`src/rtl/btb_pkg.sv`:
```
// Shared BTB definitions: table geometry, update-kind encodings, controller states
// and helpers that split a PC into BTB index and tag.
package btb_pkg;

    localparam int IDX_W = 6;
    localparam int TAG_W = 24;

    localparam logic [1:0] KIND_INSTALL = 2'b10;
    localparam logic [1:0] KIND_INVAL   = 2'b01;

    typedef enum logic [1:0] {
        INIT  = 2'b00,
        IDLE  = 2'b01,
        SWEEP = 2'b10
    } btb_state_e;

    typedef struct packed {
        logic [1:0]       kind;
        logic [IDX_W-1:0] idx;
        logic [TAG_W-1:0] tag;
        logic [31:0]      target;
    } upd_entry_t;

    function automatic logic [IDX_W-1:0] pc_idx(input logic [31:0] pc);
        return pc[IDX_W+1:2];
    endfunction

    function automatic logic [TAG_W-1:0] pc_tag(input logic [31:0] pc);
        return pc[31:IDX_W+2];
    endfunction

endpackage

```
`src/rtl/btb_upd_fifo.sv`:
```
// Small synchronous FIFO for pending BTB writes; clear has priority over push/pop,
// and a push into a full FIFO is accepted only when a pop frees a slot that cycle.
module btb_upd_fifo #(
    parameter int WIDTH = 64,
    parameter int DEPTH = 4
) (
    input  logic                     clk,
    input  logic                     rst_n,
    input  logic                     clr,
    input  logic                     push,
    input  logic                     pop,
    input  logic [WIDTH-1:0]         din,
    output logic [WIDTH-1:0]         dout,
    output logic [$clog2(DEPTH):0]   count,
    output logic                     full,
    output logic                     empty
);

    localparam int PTR_W = $clog2(DEPTH);
    localparam int CNT_W = PTR_W + 1;
    localparam logic [PTR_W-1:0] PTR_ONE = PTR_W'(1);
    localparam logic [CNT_W-1:0] CNT_ONE = CNT_W'(1);
    localparam logic [CNT_W-1:0] CNT_MAX = CNT_W'(DEPTH);

    logic [WIDTH-1:0] mem_r [DEPTH];
    logic [PTR_W-1:0] wr_ptr_r;
    logic [PTR_W-1:0] rd_ptr_r;
    logic [CNT_W-1:0] count_r;
    logic             do_push_s;
    logic             do_pop_s;

    assign full      = (count_r == CNT_MAX);
    assign empty     = (count_r == '0);
    assign count     = count_r;
    assign dout      = mem_r[rd_ptr_r];
    assign do_pop_s  = pop && !empty;
    assign do_push_s = push && (!full || do_pop_s);

    // Storage, pointers and occupancy; pointers wrap naturally at DEPTH.
    always_ff @(posedge clk or negedge rst_n) begin
        if (!rst_n) begin
            wr_ptr_r <= '0;
            rd_ptr_r <= '0;
            count_r  <= '0;
            for (int i = 0; i < DEPTH; i++) begin
                mem_r[i] <= '0;
            end
        end else if (clr) begin
            wr_ptr_r <= '0;
            rd_ptr_r <= '0;
            count_r  <= '0;
        end else begin
            if (do_push_s) begin
                mem_r[wr_ptr_r] <= din;
                wr_ptr_r        <= wr_ptr_r + PTR_ONE;
            end
            if (do_pop_s) begin
                rd_ptr_r <= rd_ptr_r + PTR_ONE;
            end
            case ({do_push_s, do_pop_s})
                2'b10:   count_r <= count_r + CNT_ONE;
                2'b01:   count_r <= count_r - CNT_ONE;
                default: count_r <= count_r;
            endcase
        end
    end

endmodule

```
`src/rtl/btb_update_ctrl.sv`:
```
// BTB write sequencer: drains queued branch-resolution updates onto the single BTB
// write port and runs the full-table invalidate sweep after reset or on flush.
module btb_update_ctrl
    import btb_pkg::*;
#(
    parameter int FIFO_DEPTH = 4
) (
    input  logic                          clk,
    input  logic                          rst,
    input  logic                          upd_valid,
    input  logic [1:0]                    upd_kind,
    input  logic [31:0]                   upd_pc,
    input  logic [31:0]                   upd_target,
    input  logic                          flush_all,
    output logic                          btb_we,
    output logic [IDX_W-1:0]              btb_idx,
    output logic [TAG_W-1:0]              btb_tag,
    output logic [31:0]                   btb_target,
    output logic                          btb_vld,
    output logic                          lookup_en,
    output logic                          busy,
    output logic                          stall_req,
    output logic [$clog2(FIFO_DEPTH):0]   fifo_count,
    output logic                          ovf_err
);

    localparam int CNT_W = $clog2(FIFO_DEPTH) + 1;
    localparam logic [IDX_W-1:0] SWEEP_LAST = '1;
    localparam logic [IDX_W-1:0] IDX_ONE    = IDX_W'(1);
    localparam logic [CNT_W-1:0] STALL_LVL  = CNT_W'(FIFO_DEPTH - 1);

    btb_state_e       state_r;
    btb_state_e       state_nxt_s;
    logic [IDX_W-1:0] sweep_ptr_r;
    logic [IDX_W-1:0] sweep_ptr_nxt_s;
    logic             ovf_err_r;
    logic             enq_s;
    logic             pop_s;
    logic             fifo_full_s;
    logic             fifo_empty_s;
    logic [CNT_W-1:0] fifo_count_s;
    upd_entry_t       enq_entry_s;
    upd_entry_t       head_s;

    // A flush in the same cycle wins over any arriving update.
    assign enq_s = upd_valid && !flush_all &&
                   ((upd_kind == KIND_INSTALL) || (upd_kind == KIND_INVAL));
    assign pop_s = (state_r == IDLE) && !fifo_empty_s;

    assign enq_entry_s.kind   = upd_kind;
    assign enq_entry_s.idx    = pc_idx(upd_pc);
    assign enq_entry_s.tag    = pc_tag(upd_pc);
    assign enq_entry_s.target = upd_target;

    btb_upd_fifo #(
        .WIDTH ($bits(upd_entry_t)),
        .DEPTH (FIFO_DEPTH)
    ) u_fifo (
        .clk   (clk),
        .rst_n (rst),
        .clr   (flush_all),
        .push  (enq_s),
        .pop   (pop_s),
        .din   (enq_entry_s),
        .dout  (head_s),
        .count (fifo_count_s),
        .full  (fifo_full_s),
        .empty (fifo_empty_s)
    );

    // State, sweep pointer and sticky overflow flag.
    always_ff @(posedge clk or negedge rst) begin
        if (!rst) begin
            state_r     <= INIT;
            sweep_ptr_r <= '0;
            ovf_err_r   <= 1'b0;
        end else begin
            state_r     <= state_nxt_s;
            sweep_ptr_r <= sweep_ptr_nxt_s;
            ovf_err_r   <= ovf_err_r || (enq_s && fifo_full_s && !pop_s);
        end
    end

    // Next-state and sweep pointer sequencing.
    always_comb begin
        state_nxt_s     = state_r;
        sweep_ptr_nxt_s = sweep_ptr_r;
        if (flush_all) begin
            state_nxt_s     = SWEEP;
            sweep_ptr_nxt_s = '0;
        end else begin
            case (state_r)
                INIT, SWEEP: begin
                    if (sweep_ptr_r == SWEEP_LAST) begin
                        state_nxt_s     = IDLE;
                        sweep_ptr_nxt_s = '0;
                    end else begin
                        sweep_ptr_nxt_s = sweep_ptr_r + IDX_ONE;
                    end
                end
                IDLE: begin
                    state_nxt_s     = IDLE;
                    sweep_ptr_nxt_s = '0;
                end
                default: begin
                    state_nxt_s     = INIT;
                    sweep_ptr_nxt_s = '0;
                end
            endcase
        end
    end

    // Write-port and lookup gating decode from state, sweep pointer and FIFO head.
    always_comb begin
        btb_we     = 1'b0;
        btb_idx    = '0;
        btb_tag    = '0;
        btb_target = 32'h0000_0000;
        btb_vld    = 1'b0;
        lookup_en  = 1'b0;
        busy       = 1'b1;
        case (state_r)
            INIT, SWEEP: begin
                btb_we  = 1'b1;
                btb_idx = sweep_ptr_r;
            end
            IDLE: begin
                lookup_en = 1'b1;
                busy      = 1'b0;
                if (!fifo_empty_s) begin
                    btb_we     = 1'b1;
                    btb_idx    = head_s.idx;
                    btb_tag    = head_s.tag;
                    btb_target = head_s.target;
                    btb_vld    = (head_s.kind == KIND_INSTALL);
                end else begin
                    btb_we = 1'b0;
                end
            end
            default: begin
                btb_we = 1'b0;
            end
        endcase
    end

    assign stall_req  = (fifo_count_s >= STALL_LVL);
    assign fifo_count = fifo_count_s;
    assign ovf_err    = ovf_err_r;

endmodule

```
`config.mk`:
```
export PLATFORM = asap7
export DESIGN_NAME = btb_update_ctrl
export DESIGN_NICKNAME = d
export VERILOG_FILES = /design/src/rtl/btb_pkg.sv /design/src/rtl/btb_upd_fifo.sv /design/src/rtl/btb_update_ctrl.sv
export SDC_FILE = /design/constraint.sdc
export NUM_CORES = 1
export LEC_CHECK = 0
export CORE_ASPECT_RATIO = 1.1
export CORE_MARGIN = 0.75
export CORE_UTILIZATION = 45
export CORNER = BC
export DETAILED_ROUTE_END_ITERATION = 16
export DONT_BUFFER_PORTS = 1
export HOLD_SLACK_MARGIN = 3.0
export PLACE_DENSITY = 0.68
export SETUP_SLACK_MARGIN = 20.0
export SYNTH_ARGS = -nofsm -noshare
export SYNTH_HDL_FRONTEND = slang
export SYNTH_HIERARCHICAL = 1
export SYNTH_MINIMUM_KEEP_SIZE = 0
export SYNTH_SLANG_ARGS = --single-unit
```
`constraint.sdc`:
```
# times in ps, capacitances in fF
create_clock -name clk -period 230 [get_ports clk]
set_input_delay 11.5 -clock clk [delete_from_list [all_inputs] [get_ports clk]]
set_output_delay 11.5 -clock clk [all_outputs]
set_load 10 [all_outputs]
```
After elaboration in Yosys (flattened, before gate mapping)
Index checks and enable logic that the tools add are counted.
{"block": "totals", "inputBits": 70, "regBits": 272, "output_inout_bits": 71}
{"block": "op_classes", "n_mux": 30, "magnitude_cmp": 4, "addsub": 5, "reduce_logical": 22, "n_eq_ne": 10, "n_bitwise": 3}
{"operator": "$bwmux 256", "n": 1}
{"operator": "$mux 64", "n": 3}
{"operator": "$bmux 64 s2", "n": 1}
{"operator": "$demux 64 s2", "n": 1}
{"operator": "$mux 32", "n": 2}
{"operator": "$mux 24", "n": 2}
{"operator": "$mux 6", "n": 4}
{"operator": "$mux 2", "n": 6}
{"operator": "$pmux 6 s2", "n": 1}
{"operator": "$eq 2x2->1 const B", "n": 4}
{"operator": "$logic_and 1x1->1", "n": 8}
{"operator": "$add 6x1->6 const B", "n": 1}
{"operator": "$eq 2x1->1 const B", "n": 3}
{"operator": "$eq 6x6->1 const B", "n": 1}
{"operator": "$ge 3x3->1 const B", "n": 2}
{"operator": "$not 2->3", "n": 2}
{"operator": "$pmux 3 s2", "n": 1}
{"operator": "$mux 1", "n": 5}
{"operator": "$add 2x1->2 const B", "n": 2}
{"operator": "$logic_not 1->1", "n": 4}
{"operator": "$pmux 2 s2", "n": 1}
{"operator": "$reduce_bool 2->1", "n": 2}
{"operator": "$add 3x1->3 const B", "n": 1}
{"operator": "$eq 3x3->1 const B", "n": 1}
{"operator": "other kinds (13)", "n": 15}

Longest topological paths before layout
Gate-level depths: netlist of run 1.
{"block": "logic_depth", "word_depth": 9, "ltp_mapped": 12}

Modules after synthesis
The synthesis of run 1 kept the hierarchy.
{"module": "btb_upd_fifo", "instances": 1, "seq_area_each_um2": 99.698, "area_per_inst_um2": 212.066, "cells_each": 1563}
{"module": "btb_update_ctrl", "instances": 1, "seq_area_each_um2": 3.412, "area_per_inst_um2": 13.530, "cells_each": 122}

Least setup slack after synthesis of run 1
No wires, ideal clock.
{"block": "synth_path", "kind": "flip-flop to flip-flop", "startpoint": "reg u_fifo.count_r[0], in the netlist u_fifo/count[0]", "endpoint": "reg u_fifo/mem_r[177] in the netlist's numbering", "t_required_ps": 215.4, "synth_period_minus_slack_ps": 270.6, "n_path_buf": 5, "t_arrival_ps": 256.0, "path_slack_ps": -40.6, "path_stages_with_launch": 13, "setup_ps": 14.6, "cell_sequence": "DFFASRHQNx1 -> BUFx3 -> AND3x1 -> INVx1 -> AND3x1 -> BUFx6f -> BUFx4f -> OR2x2 -> OA211x2 -> BUFx6f -> BUFx4f -> AND4x1 -> AO21x2"}
{"block": "synth_via", "elab_chain_len": 7}
{"element": "from (decl)", "line": "btb_upd_fifo.sv:28", "rtl": "logic [CNT_W-1:0] count_r;"}
{"element": "from (signal assigned)", "line": "btb_upd_fifo.sv:61", "rtl": "2'b10: count_r <= count_r + CNT_ONE;"}
{"element": "from (signal assigned)", "line": "btb_upd_fifo.sv:62", "rtl": "2'b01: count_r <= count_r - CNT_ONE;"}
{"element": "from (signal assigned)", "line": "btb_upd_fifo.sv:63", "rtl": "default: count_r <= count_r;"}
{"element": "$logic_not 3->1", "line": "btb_upd_fifo.sv:33", "rtl": "assign empty = (count_r == '0);"}
{"element": "via fifo_empty_s", "line": "btb_update_ctrl.sv:40", "rtl": "logic fifo_empty_s;"}
{"element": "$logic_not 1->1", "line": "btb_update_ctrl.sv:48", "rtl": "assign pop_s = (state_r == IDLE) && !fifo_empty_s;"}
{"element": "$logic_and 1x1->1", "line": "btb_update_ctrl.sv:48"}
{"element": "via pop_s", "line": "btb_update_ctrl.sv:38", "rtl": "logic pop_s;"}
{"element": "$logic_and 1x1->1", "line": "btb_upd_fifo.sv:36", "rtl": "assign do_pop_s = pop && !empty;"}
{"element": "$logic_or 1x1->1", "line": "btb_upd_fifo.sv:37", "rtl": "assign do_push_s = push && (!full || do_pop_s);"}
{"element": "$logic_and 1x1->1", "line": "btb_upd_fifo.sv:37"}
{"element": "$reduce_and 2->1 (no source line)"}
{"element": "to (signal, indexed assignment)", "line": "btb_upd_fifo.sv:54", "rtl": "mem_r[wr_ptr_r] <= din;"}
{"element": "to (decl)", "line": "btb_upd_fifo.sv:25", "rtl": "logic [WIDTH-1:0] mem_r [DEPTH];"}
The timed path passes the listed nets, and every way through them passes these cells.
A chain may end at the register's enable or synchronous reset.

Worst setup path after layout of run 1
{"block": "layout_path", "startpoint": "reg u_fifo.count_r[2], in the netlist u_fifo/count[2]", "endpoint": "reg u_fifo/mem_r[167] in the netlist's numbering"}
{"block": "layout_via", "elab_chain_len": 7}
{"element": "$logic_not 3->1 *", "line": "btb_upd_fifo.sv:33"}
{"element": "via fifo_empty_s", "line": "btb_update_ctrl.sv:40"}
{"element": "$logic_not 1->1 *", "line": "btb_upd_fifo.sv:36, btb_update_ctrl.sv:48"}
{"element": "$logic_and 1x1->1", "line": "btb_update_ctrl.sv:48"}
{"element": "$logic_and 1x1->1 *", "line": "btb_upd_fifo.sv:36"}
{"element": "$logic_or 1x1->1 *", "line": "btb_upd_fifo.sv:37"}
{"element": "$logic_and 1x1->1 *", "line": "btb_upd_fifo.sv:37"}
{"element": "$reduce_and 2->1 (no source line) *"}
Mark *: on every way through the listed nets, which the timed path passes. The rest lies on a longest branch.

==> results of run 1 <==
-- cells in the final DEF (no fill, tap or decap), drive strengths merged --
cell type,n
AO22,6
XOR2,2
AOI21,2
AND2,62
OA211,68
AO21,327
AND4,192
INV,280
DFFASRHQN,272
NOR2,66
OR4,66
OR3,9
NAND2,71
BUF,455
OR5,2
OA31,1
OA21,69
XNOR2,3
CKINVDC,1
AND3,15
AO211,1
OAI21,1
OR2,3
TIEHI,272
-- cell families (layout without fill, tap and decap cells) --
| logic type | Yosys count | after routing | synth area share [%] |
|---|---|---|---|
| AND/OR/NAND/NOR | 485 | 486 | 20.6 |
| AO/OA/AOI/OAI | 475 | 475 | 20.8 |
| flip-flops | 272 | 272 | 45.7 |
| buffers and inverters | 446 | 736 | 12.5 |
| other | 2 | 272 | 0.0388 |
| XOR/XNOR | 5 | 5 | 0.355 |
-- worst max-delay path: cells and delay by family, from the launching register on --
kind / cells / cell delay (ps)
AO/OA/AOI/OAI: 2 / 37
buffers and inverters: 5 / 66
AND/OR/NAND/NOR: 4 / 90
flip-flops: 1 / 45
-- routing by layer --
| layer | wire length, um | vias to the layer above | track usage, % |
|---|---|---|---|
| M1 | - | 6545 | - |
| M2 | 2180 | 10200 | 29.6 |
| M3 | 3100 | 1648 | 26.8 |
| M4 | 726 | 123 | 2.33 |
| M5 | 96 | 0 | 1.55 |
| M6 | 0 | 0 | 0 |
| M7 | 0 | - | 0 |
-- repair_timing --
action / in CTS / in global routing
pin swaps: 57 / 6
cloned: 40 / 8
gates resized for setup: 240 / 47
endpoints found under the hold margin: 544 / 242
hold buffers: 265 / 6
setup buffers: 24 / 5
setup endpoints to repair: 324 / 326
-- stage by stage --
stage	cell area, um2	hold WS [ps]
after floorplan	238	-5.40
after global placement	237	7.42
after detailed placement	237	7.51
after CTS	280	-53.6
after global routing	285	3.76
final	285	2.80
-- state kept, by name (all words and copies together) (netlist names) --
| register | count |
|---|---|
| ovf_err | 1 |
| u_fifo/mem_r | 256 |
| sweep_ptr_r | 6 |
| u_fifo/wr_ptr_r | 2 |
| state_r | 2 |
| u_fifo/count | 3 |
| u_fifo/rd_ptr_r | 2 |
-- final timing paths --
| path | end |
|---|---|
| setup / recovery | u_fifo/mem_r[167] |
| hold / removal | u_fifo/mem_r[140] |
| setup reg to reg | u_fifo/mem_r[167] |
| hold reg to reg | u_fifo/mem_r[217] |
| max in group asynchronous | u_fifo/mem_r[25] |
| min in group asynchronous | u_fifo/mem_r[180] |
-- final cells by class --
class / instances / share of cell area [%]
inverters: 278 / 4.33
clock inverters: 3 / 0.169
multi-input cells: 966 / 34.6
clock buffers: 23 / 2.06
repair buffers: 432 / 16.7
tie cells: 272 / 4.17
flip-flops and latches: 272 / 36.2
well taps: 172 / 1.76
-- power by group --
group          internal, mW  switching (mW)
Sequential             1.48           0.109
Combinational         0.494           0.486
Clock                 0.712           0.647
Total                  2.69            1.24
==> results.sh, run 1 <==
export IMPL_run_status="finished, violations left"
export IMPL_failing_checks="setup timing"
export IMPL_detail_route_first_pass_iterations=4
export IMPL_finalMaxSlewViolations=0
export IMPL_grt_max_degree=273
export IMPL_relSlewSlack_pct=29.7
export IMPL_start_util_pct=45.5
export IMPL_worstPathMaxFanout=6
export IMPL_antenna_cells_inserted=0
export IMPL_detail_route_antenna_nets=0
export IMPL_setup_viol=319
export IMPL_cts_buffers_inserted=16
export IMPL_finalWeightedCongestion=0.542
export IMPL_route_detailed_drc=0
export IMPL_tritoncts="built"
export IMPL_total_power_mw=3.93
export IMPL_drtIter0Drc=462
export IMPL_critical_path_cell_chain="AND3x4 > INVx3 > AND3x4 > OR2x2 > OA211x2 > BUFx3 > BUFx12f > BUFx6f > BUFx6f > AND4x1 > AO21x1"
export IMPL_timing_max_cap_violations=0
export IMPL_critPathSlowestCell="DFFASRHQNx1_ASAP7_75t_R"
export IMPL_grt_usage_pct=12.4
export IMPL_core_region_area_um2=495
export IMPL_r2r_setup_slack_ps=-32
export IMPL_total_via_count_in_the_routed_design=18500
export IMPL_finClkSkew_ps=5.36
export IMPL_synth_ff_type="DFFASRHQNx1_ASAP7_75t_R"
export IMPL_finalWorstSetupSlack_ps=-32.0
export IMPL_maximum_vdd_ir_drop_mv=9.79
export IMPL_power_per_cell_area_nw_per_um2=13800
export IMPL_fmax_mhz=3820
export IMPL_wl_um=6090
export IMPL_rr_startpoint="u_fifo/count[2]"
export IMPL_unrepaired_setup_endpoints_after_global_routing="yes"
export IMPL_final_layout_fill_cell_count=2534
export IMPL_minimum_clock_period_after_layout_ps=262
export IMPL_critPathCaptureType="flip-flop"
export IMPL_postSynthRegisterBits=272
export IMPL_synth_avg_cell_area_um2=0.134
export IMPL_worstHoldPathType="in -> reg"
export IMPL_design_portCount=141
export IMPL_min_delay_path_depth=6
export IMPL_final_core_util_pct=57.6
export IMPL_multiInputGateArea_um2=98.7
export IMPL_yosysUniqueCellTypes=32
export IMPL_instances_no_fill=2418
export IMPL_post_synth_main_area_contributors="DFFASRHQNx1_ASAP7_75t_R 46%, AND4x1_ASAP7_75t_R 8.7%, AO21x1_ASAP7_75t_R 7.8%"
export IMPL_synthMostInstantiatedCell="INVx1_ASAP7_75t_R"
export IMPL_slowest_delay_ps=45
export IMPL_fin_tns_setup_ps=-6833
export IMPL_required_ps=278
export IMPL_io_buffer_count=0
export IMPL_final_seq_area_um2=103
export IMPL_worst_endpoint_arrival_ps=310
export IMPL_final_layout_size_suffix_gt1_share_pct=36.7
export IMPL_clk_root_buffer_cell="BUFx8_ASAP7_75t_R"
export IMPL_fp_dieArea_um2=571
export IMPL_core_rowCount=86
export IMPL_static_leakage_power_nw=172
export IMPL_worst_pin_slew_ps=225
export IMPL_ys_top_cells_by_count="277 x INVx1_ASAP7_75t_R, 272 x DFFASRHQNx1_ASAP7_75t_R, 200 x AO21x1_ASAP7_75t_R"
export IMPL_clock_tree_buffer_depth=3
export IMPL_clock_sink_count=272
export IMPL_die_width_um=22.8
export IMPL_die_height_um=25.0
export IMPL_setup_worst_path_start="u_fifo/count[2]"
export IMPL_overflow=0
export IMPL_clock_latency_ps=65
export IMPL_viasPerCell=7.64
export IMPL_dp_cell_count=2042
export IMPL_yosysWarningCount=33
export IMPL_synth_async_sr_flop_share_pct=100
export IMPL_min_period_over_period_pct=114
export IMPL_clkTransAtPathRegs_ps=22
export IMPL_htree_num_levels=1
export IMPL_yosys_area_top_type="DFFASRHQNx1_ASAP7_75t_R"
export IMPL_placement_setup_worst_slack_ps=-11.2
export IMPL_timing_hold_worst_start="upd_target[12]"
export IMPL_area_delta_synth_final_pct=26.4
export IMPL_vias_in_the_first_global_route=16800
export IMPL_dp_final_hpwl_um=3120
export IMPL_worst_setup_path_type="reg -> reg"
export IMPL_synthesis_area_um2=226
export IMPL_synth_top_area_share_pct=45.7
export IMPL_synthesis_instances=1685
export IMPL_drt_wirelength_per_cell_um=2.52
export IMPL_worst_r2r_cell_count=11
export IMPL_synth_seq_area_share_pct=45.7
export IMPL_grt_first_pass_wirelength_um=9200
export IMPL_crit_path_start_kind="flip-flop"
export IMPL_finalHoldViolCount=0
export IMPL_final_nets=2308
Note: power is estimated with default switching activity, not from simulation.
==> run 2, diff against run 1 <==
--- a/config.mk
+++ b/config.mk
@@ -16,6 +16,4 @@
 export SETUP_SLACK_MARGIN = 20.0
 export SYNTH_ARGS = -nofsm -noshare
 export SYNTH_HDL_FRONTEND = slang
-export SYNTH_HIERARCHICAL = 1
-export SYNTH_MINIMUM_KEEP_SIZE = 0
 export SYNTH_SLANG_ARGS = --single-unit
==> run 2 against run 1 <==
Against the previous run:
- the flow still finishes with violations (setup timing)
- hold slack gained 1.6 ps
- utilization increased by 8.0 points
- via count decreased by 11%
- area after synthesis fell by 8.9%
- combinational power up 30%
- worst setup slack got worse by 0.37 ps
- non-clock buffer count up 113
- clock skew rose by 1.7 ps
- largest cell class unchanged
==> results.sh, run 2 <==
export IMPL_die_height_um=23.9
export IMPL_synth_ff_type="DFFASRHQNx1_ASAP7_75t_R"
export IMPL_total_power_mw=4.78
export IMPL_synthesis_area_um2=206
export IMPL_grt_first_pass_wirelength_um=7940
export IMPL_setup_viol=270
export IMPL_drt_wirelength_per_cell_um=2.41
export IMPL_global_route_usage_m3_pct=27.2
export IMPL_yosys_area_top_type="DFFASRHQNx1_ASAP7_75t_R"
export IMPL_min_period_over_period_pct=114
export IMPL_largest_register_ff_count=256
export IMPL_synthMostInstantiatedCell="DFFASRHQNx1_ASAP7_75t_R"
export IMPL_busiest_layer="M3"
export IMPL_postSynthRegisterBits=272
export IMPL_final_nets=2218
export IMPL_unrepaired_setup_endpoints_after_global_routing="yes"
export IMPL_clk_root_buffer_cell="BUFx8_ASAP7_75t_R"
export IMPL_clkTransAtPathRegs_ps=16
export IMPL_finalWorstSetupSlack_ps=-32.4
export IMPL_total_via_count_in_the_routed_design=16400
export IMPL_fp_dieArea_um2=523
export IMPL_finalHoldViolCount=0
export IMPL_run_status="finished, violations left"
export IMPL_clock_sink_count=272
export IMPL_largest_register="u_fifo.mem_r"
export IMPL_required_ps=278
export IMPL_area_delta_synth_final_pct=43.7
export IMPL_worst_setup_path_type="reg -> reg"
export IMPL_detail_route_antenna_nets=0
export IMPL_viasPerCell=7.07
export IMPL_vias_in_the_first_global_route=14800
export IMPL_dp_final_hpwl_um=2560
export IMPL_yosysUniqueCellTypes=31
export IMPL_cell_area_after_placement_um2=220
export IMPL_antenna_cells_inserted=0
export IMPL_worstPathMaxFanout=8
export IMPL_static_leakage_power_nw=220
export IMPL_mostFrequentLayoutCell="BUFx2_ASAP7_75t_R"
export IMPL_worst_endpoint_arrival_ps=310
export IMPL_post_synth_main_area_contributors="DFFASRHQNx1_ASAP7_75t_R 50%, NAND2x1_ASAP7_75t_R 11%, OA21x2_ASAP7_75t_R 9.4%"
export IMPL_yosysWarningCount=1
export IMPL_detail_route_first_pass_iterations=4
export IMPL_groute_layer_m2_usage_pct=26.1
export IMPL_overflow=0
export IMPL_synth_avg_cell_area_um2=0.145
export IMPL_io_buffer_count=0
export IMPL_fmax_mhz=3810
export IMPL_final_layout_size_suffix_gt1_share_pct=53.9
export IMPL_failing_checks="setup timing"
export IMPL_finalMaxSlewViolations=0
export IMPL_finish_instance_area_um2=295
export IMPL_grt_max_degree=273
export IMPL_grt_usage_pct=11.9
export IMPL_grtUsagem4_pct=2.10
export IMPL_relSlewSlack_pct=4.41
export IMPL_htree_num_levels=1
export IMPL_tritoncts="built"
export IMPL_maximum_vdd_ir_drop_mv=8.68
export IMPL_synth_async_sr_flop_share_pct=100
export IMPL_crit_path_start_kind="flip-flop"
export IMPL_core_rowCount=82
export IMPL_critPathCaptureType="flip-flop"
export IMPL_wl_um=5590
export IMPL_finClkSkew_ps=7.09
export IMPL_layout_cells_most_common_list="338 x BUFx2_ASAP7_75t_R, 272 x DFFASRHQNx1_ASAP7_75t_R, 272 x TIEHIx1_ASAP7_75t_R, 189 x OA21x2_ASAP7_75t_R, 142 x INVx1_ASAP7_75t_R"
export IMPL_design_portCount=141
export IMPL_core_region_area_um2=451
export IMPL_die_width_um=21.9
export IMPL_synthesis_instances=1422
export IMPL_synth_top_area_share_pct=50.2
export IMPL_route_detailed_drc=0
export IMPL_finalWeightedCongestion=0.541
export IMPL_power_per_cell_area_nw_per_um2=16200
export IMPL_clock_tree_buffer_depth=3
export IMPL_start_util_pct=45.6
export IMPL_minimum_clock_period_after_layout_ps=262
export IMPL_cts_buffers_inserted=16
export IMPL_clock_latency_ps=66
export IMPL_timing_max_cap_violations=0
export IMPL_fin_tns_setup_ps=-3830
export IMPL_worst_pin_slew_ps=306
export IMPL_ys_top_cells_by_count="272 x DFFASRHQNx1_ASAP7_75t_R, 256 x NAND2x1_ASAP7_75t_R, 189 x OA21x2_ASAP7_75t_R"
export IMPL_synth_seq_area_share_pct=50.2
export IMPL_worstHoldPathType="in -> reg"
export IMPL_drtIter0Drc=374
export IMPL_placement_setup_worst_slack_ps=13.3
==> run 2: through the flow <==
step / cells / hold WS, ps / utilization [%]
floorplan: 1693 / -5.40 / -
global placement: 1811 / 6.21 / 48.7
detailed placement: 1811 / 6.37 / 48.7
CTS: 2262 / -61.5 / 60.9
global route: 2321 / 4.14 / 65.5
finish: 2321 / 4.38 / 65.5
==> run 2: what timing repair did <==
| action | 4_1_cts | 5_1_grt |
|---|---|---|
| setup buffers | 46 | 30 |
| endpoints found under the setup margin | 256 | 320 |
| pin swaps | 114 | 80 |
| gates resized for setup | 288 | 257 |
| hold buffers | 328 | 7 |
| hold endpoints to repair | 544 | 79 |
| gates cloned | 50 | 20 |
==> run 2: worst max-delay path: stages, from the launching register on <==
cell                     delay, ps
DFFASRHQNx1_ASAP7_75t_R         43
INVx1_ASAP7_75t_R               12
BUFx3_ASAP7_75t_R               16
BUFx6f_ASAP7_75t_R              12
BUFx6f_ASAP7_75t_R              11
AO211x2_ASAP7_75t_R             23
BUFx3_ASAP7_75t_R               15
AND4x2_ASAP7_75t_R              30
BUFx6f_ASAP7_75t_R              18
BUFx6f_ASAP7_75t_R              14
BUFx12f_ASAP7_75t_R             12
AND2x4_ASAP7_75t_R              16
AO21x1_ASAP7_75t_R              12
==> run 2: worst paths after layout <==
| path | startpoint | cells after the start | slack [ps] | to |
|---|---|---|---|---|
| max reg2reg | state_r[0] | 12 | -32 | u_fifo.mem_r[35] |
| min in group asynchronous | rst | 7 | 11 | sweep_ptr_r[5] |
| min reg2reg | u_fifo.mem_r[62] | 1 | 38 | u_fifo.mem_r[62] |
| min | flush_all | 6 | 4 | u_fifo.count[1] |
| max | state_r[0] | 12 | -32 | u_fifo.mem_r[35] |
| max in group asynchronous | rst | 8 | 84 | u_fifo.mem_r[32] |
==> run 2: power breakdown <==
part / switching [mW] / internal, mW
clock: 0.657 / 0.738
combinational: 0.527 / 0.748
sequential: 0.259 / 1.85
==> run 2: kinds of logic (layout without fill, tap and decap cells) <==
group | after synthesis | count (layout) | synth area share (%)
other | 1 | 272 | 0.0213
AND/OR/NAND/NOR | 425 | 425 | 18.2
buffers and inverters | 255 | 719 | 8.09
flip-flops | 272 | 272 | 50.2
XOR/XNOR | 4 | 4 | 0.319
AO/OA/AOI/OAI | 465 | 465 | 23.2
==> run 2: layout make-up <==
| cell class | instances | area [um2] |
|---|---|---|
| multi-input cells | 894 | 100 |
| clock buffers | 23 | 5.98 |
| fillers | 1972 | 155 |
| flip-flops and latches | 272 | 103 |
| tie cells | 272 | 11.9 |
| clock inverters | 4 | 0.612 |
| inverters | 147 | 6.59 |
| well taps | 164 | 4.78 |
| repair buffers | 545 | 61.9 |
==> run 2: layer usage <==
layer / share of wire (%) / wire, um
M6: 0 / 0
M2: 32 / 1780
M3: 54 / 3040
M7: 0 / 0
M5: 2.4 / 135
M4: 11 / 634
==> run 3, diff against run 2 <==
--- a/config.mk
+++ b/config.mk
@@ -14,6 +14,7 @@
 export HOLD_SLACK_MARGIN = 3.0
 export PLACE_DENSITY = 0.68
 export SETUP_SLACK_MARGIN = 20.0
+export SKIP_CTS_REPAIR_TIMING = 1
 export SYNTH_ARGS = -nofsm -noshare
 export SYNTH_HDL_FRONTEND = slang
 export SYNTH_SLANG_ARGS = --single-unit
==> run 3 against run 2 <==
Against the previous run:
- hold slack worse by 3.3 ps
- critical path type is now reg -> out
- register-to-register slack improved by 27 ps
- critical path depth fell by 7
- utilization is 6.0 points lower
- the flow finishes with violations (slew limit, setup timing)
- combinational power down 9%
- global-route usage fell by 2.4 points
- cell area down 9.2%
- clock skew down 0.78 ps
- routed wire length fell by 13%
==> results.sh, run 3 (same netlist as run 2, synthesis figures left out) <==
export IMPL_run_status="finished, violations left"
export IMPL_failing_checks="slew limit, setup timing"
export IMPL_p_seq_share_pct=44.8
export IMPL_critical_path_cell_chain="BUFx10 > BUFx12f > NAND2x1 > OA211x2 > OA21x2"
export IMPL_total_power_mw=4.62
export IMPL_finalHoldViolCount=0
export IMPL_area_delta_synth_final_pct=30.5
export IMPL_antenna_cells_inserted=0
export IMPL_relSlewSlack_pct=-8.66
export IMPL_multiInputGateArea_um2=90.7
export IMPL_dp_final_hpwl_um=2560
export IMPL_clock_latency_ps=65
export IMPL_timing_max_cap_violations=0
export IMPL_power_per_cell_area_nw_per_um2=17200
export IMPL_io_buffer_count=0
export IMPL_fmax_mhz=3740
export IMPL_grt_usage_pct=9.43
export IMPL_fin_tns_setup_ps=-1814
export IMPL_worstHoldPathType="in -> async"
export IMPL_final_layout_fill_cell_count=2141
export IMPL_cts_buffers_inserted=16
export IMPL_static_leakage_power_nw=175
export IMPL_maximum_vdd_ir_drop_mv=8.89
export IMPL_worst_pin_slew_ps=348
export IMPL_net_switching_component_of_the_power_mw=1.37
export IMPL_layout_cells_most_common_list="336 x BUFx2_ASAP7_75t_R, 272 x DFFASRHQNx1_ASAP7_75t_R, 272 x TIEHIx1_ASAP7_75t_R, 199 x NAND2x1_ASAP7_75t_R, 189 x OA21x2_ASAP7_75t_R"
export IMPL_route_detailed_drc=0
export IMPL_worst_endpoint_arrival_ps=256
export IMPL_die_width_um=21.9
export IMPL_m4WireLength_um=524
export IMPL_wl_um=4870
export IMPL_fp_dieArea_um2=523
export IMPL_die_height_um=23.9
export IMPL_total_via_count_in_the_routed_design=15400
export IMPL_largest_register_ff_count=256
export IMPL_largest_register="u_fifo.mem_r"
export IMPL_mostFrequentLayoutCell="BUFx2_ASAP7_75t_R"
export IMPL_setup_viol=87
export IMPL_clk_root_buffer_cell="BUFx8_ASAP7_75t_R"
export IMPL_vias_in_the_first_global_route=12000
export IMPL_pwr_share_comb_pct=25.2
export IMPL_path_buf_inv=2
export IMPL_detail_route_first_pass_iterations=5
export IMPL_finalWeightedCongestion=0.541
export IMPL_critPathSlowestCell="DFFASRHQNx1_ASAP7_75t_R"
export IMPL_wl_m3_um=2600
export IMPL_core_rowCount=82
export IMPL_start_util_pct=45.6
export IMPL_critical_path_top_delay_family="flip-flops"
export IMPL_clock_sink_count=272
export IMPL_portion_of_total_power_attributed_to_the_clock_network_pct=30.0
export IMPL_design_portCount=141
export IMPL_finalMaxSlewViolations=47
export IMPL_critPathCaptureType="output port"
export IMPL_final_layout_size_suffix_gt1_share_pct=48.5
export IMPL_min_period_over_period_pct=116
export IMPL_clock_tree_buffer_depth=3
export IMPL_grt_max_degree=273
export IMPL_overflow=0
export IMPL_detail_route_wirelength_m2_um=1650
export IMPL_htree_num_levels=1
export IMPL_finClkSkew_ps=6.31
export IMPL_final_nets=2134
export IMPL_clkTransAtPathRegs_ps=15
export IMPL_detail_route_antenna_nets=0
export IMPL_tritoncts="built"
export IMPL_unrepaired_setup_endpoints_after_global_routing="yes"
export IMPL_drtIter0Drc=328
export IMPL_viasPerCell=6.91
export IMPL_worstPathMaxFanout=35
export IMPL_minimum_clock_period_after_layout_ps=267
export IMPL_slowest_delay_ps=53
export IMPL_final_seq_area_um2=103
export IMPL_worst_setup_path_type="reg -> out"
export IMPL_required_ps=219
export IMPL_core_region_area_um2=451
export IMPL_sw_frac_of_total_pct=29.6
export IMPL_internal_power_mw=3.26
export IMPL_finalWorstSetupSlack_ps=-37.4
export IMPL_crit_path_start_kind="flip-flop"
export IMPL_grt_first_pass_wirelength_um=6420
export IMPL_drt_wirelength_per_cell_um=2.18
## run 3: cell types whose count changed in the layout (fill, tap and decap cells not counted), sizes merged
cell	change
BUF	-84
## run 3: through the flow
stage	area (um2)	util, %	cells	setup WS, ps	hold slack, ps
floorplan	217	-	1693	20.4	-5.40
global placement	220	48.7	1811	15.1	6.21
detailed placement	220	48.7	1811	13.3	6.37
CTS	226	50.2	1838	-40.6	-63.8
global route	268	59.5	2237	-42.2	4.32
finish	268	59.5	2237	-37.4	1.04
## run 3: worst paths after layout
kind	from	endpoint	slack [ps]	cells past startpoint
max in group asynchronous	rst	u_fifo.mem_r[220]	122	5
min in group clk	upd_kind[0]	u_fifo.mem_r[62]	8	6
max	u_fifo.rd_ptr_r[0]	btb_tag[21]	-37	5
min reg2reg	u_fifo.mem_r[62]	u_fifo.mem_r[62]	38	1
min	rst	u_fifo.mem_r[249]	1	5
max reg2reg	state_r[0]	u_fifo.mem_r[28]	-6	8
## run 3: power by group through the flow
stage	clock, mW	combinational, mW	sequential (mW)
floorplan	0	0.833	2.05
global placement	0	0.871	2.07
detailed placement	0	0.881	2.08
CTS	1.40	0.888	2.04
global route	1.44	1.22	2.09
finish	1.39	1.16	2.07
## run 3: final cells by class
type	count	area share, %
clock buffers	23	2.23
clock inverters	4	0.228
inverters	147	2.42
multi-input cells	894	33.8
flip-flops and latches	272	38.4
well taps	164	1.78
tie cells	272	4.44
repair buffers	461	16.7
## run 3: layer usage
layer / GRT usage [%] / up-vias / share of wire [%]
M7: 0 / - / 0
M6: 0 / 0 / 0
M5: 2.28 / 0 / 2.1
M4: 2.75 / 114 / 11
M3: 19.8 / 967 / 53
M2: 21.2 / 8697 / 34
M1: - / 5670 / -
## run 3: worst register-to-register path, stage delays in order, from the launching register on
cell                     delay (ps)
DFFASRHQNx1_ASAP7_75t_R          43
INVx1_ASAP7_75t_R                12
BUFx3_ASAP7_75t_R                18
AO211x2_ASAP7_75t_R              24
BUFx3_ASAP7_75t_R                14
AND4x1_ASAP7_75t_R               30
BUFx10_ASAP7_75t_R               24
AND2x2_ASAP7_75t_R               44
AO21x1_ASAP7_75t_R               11
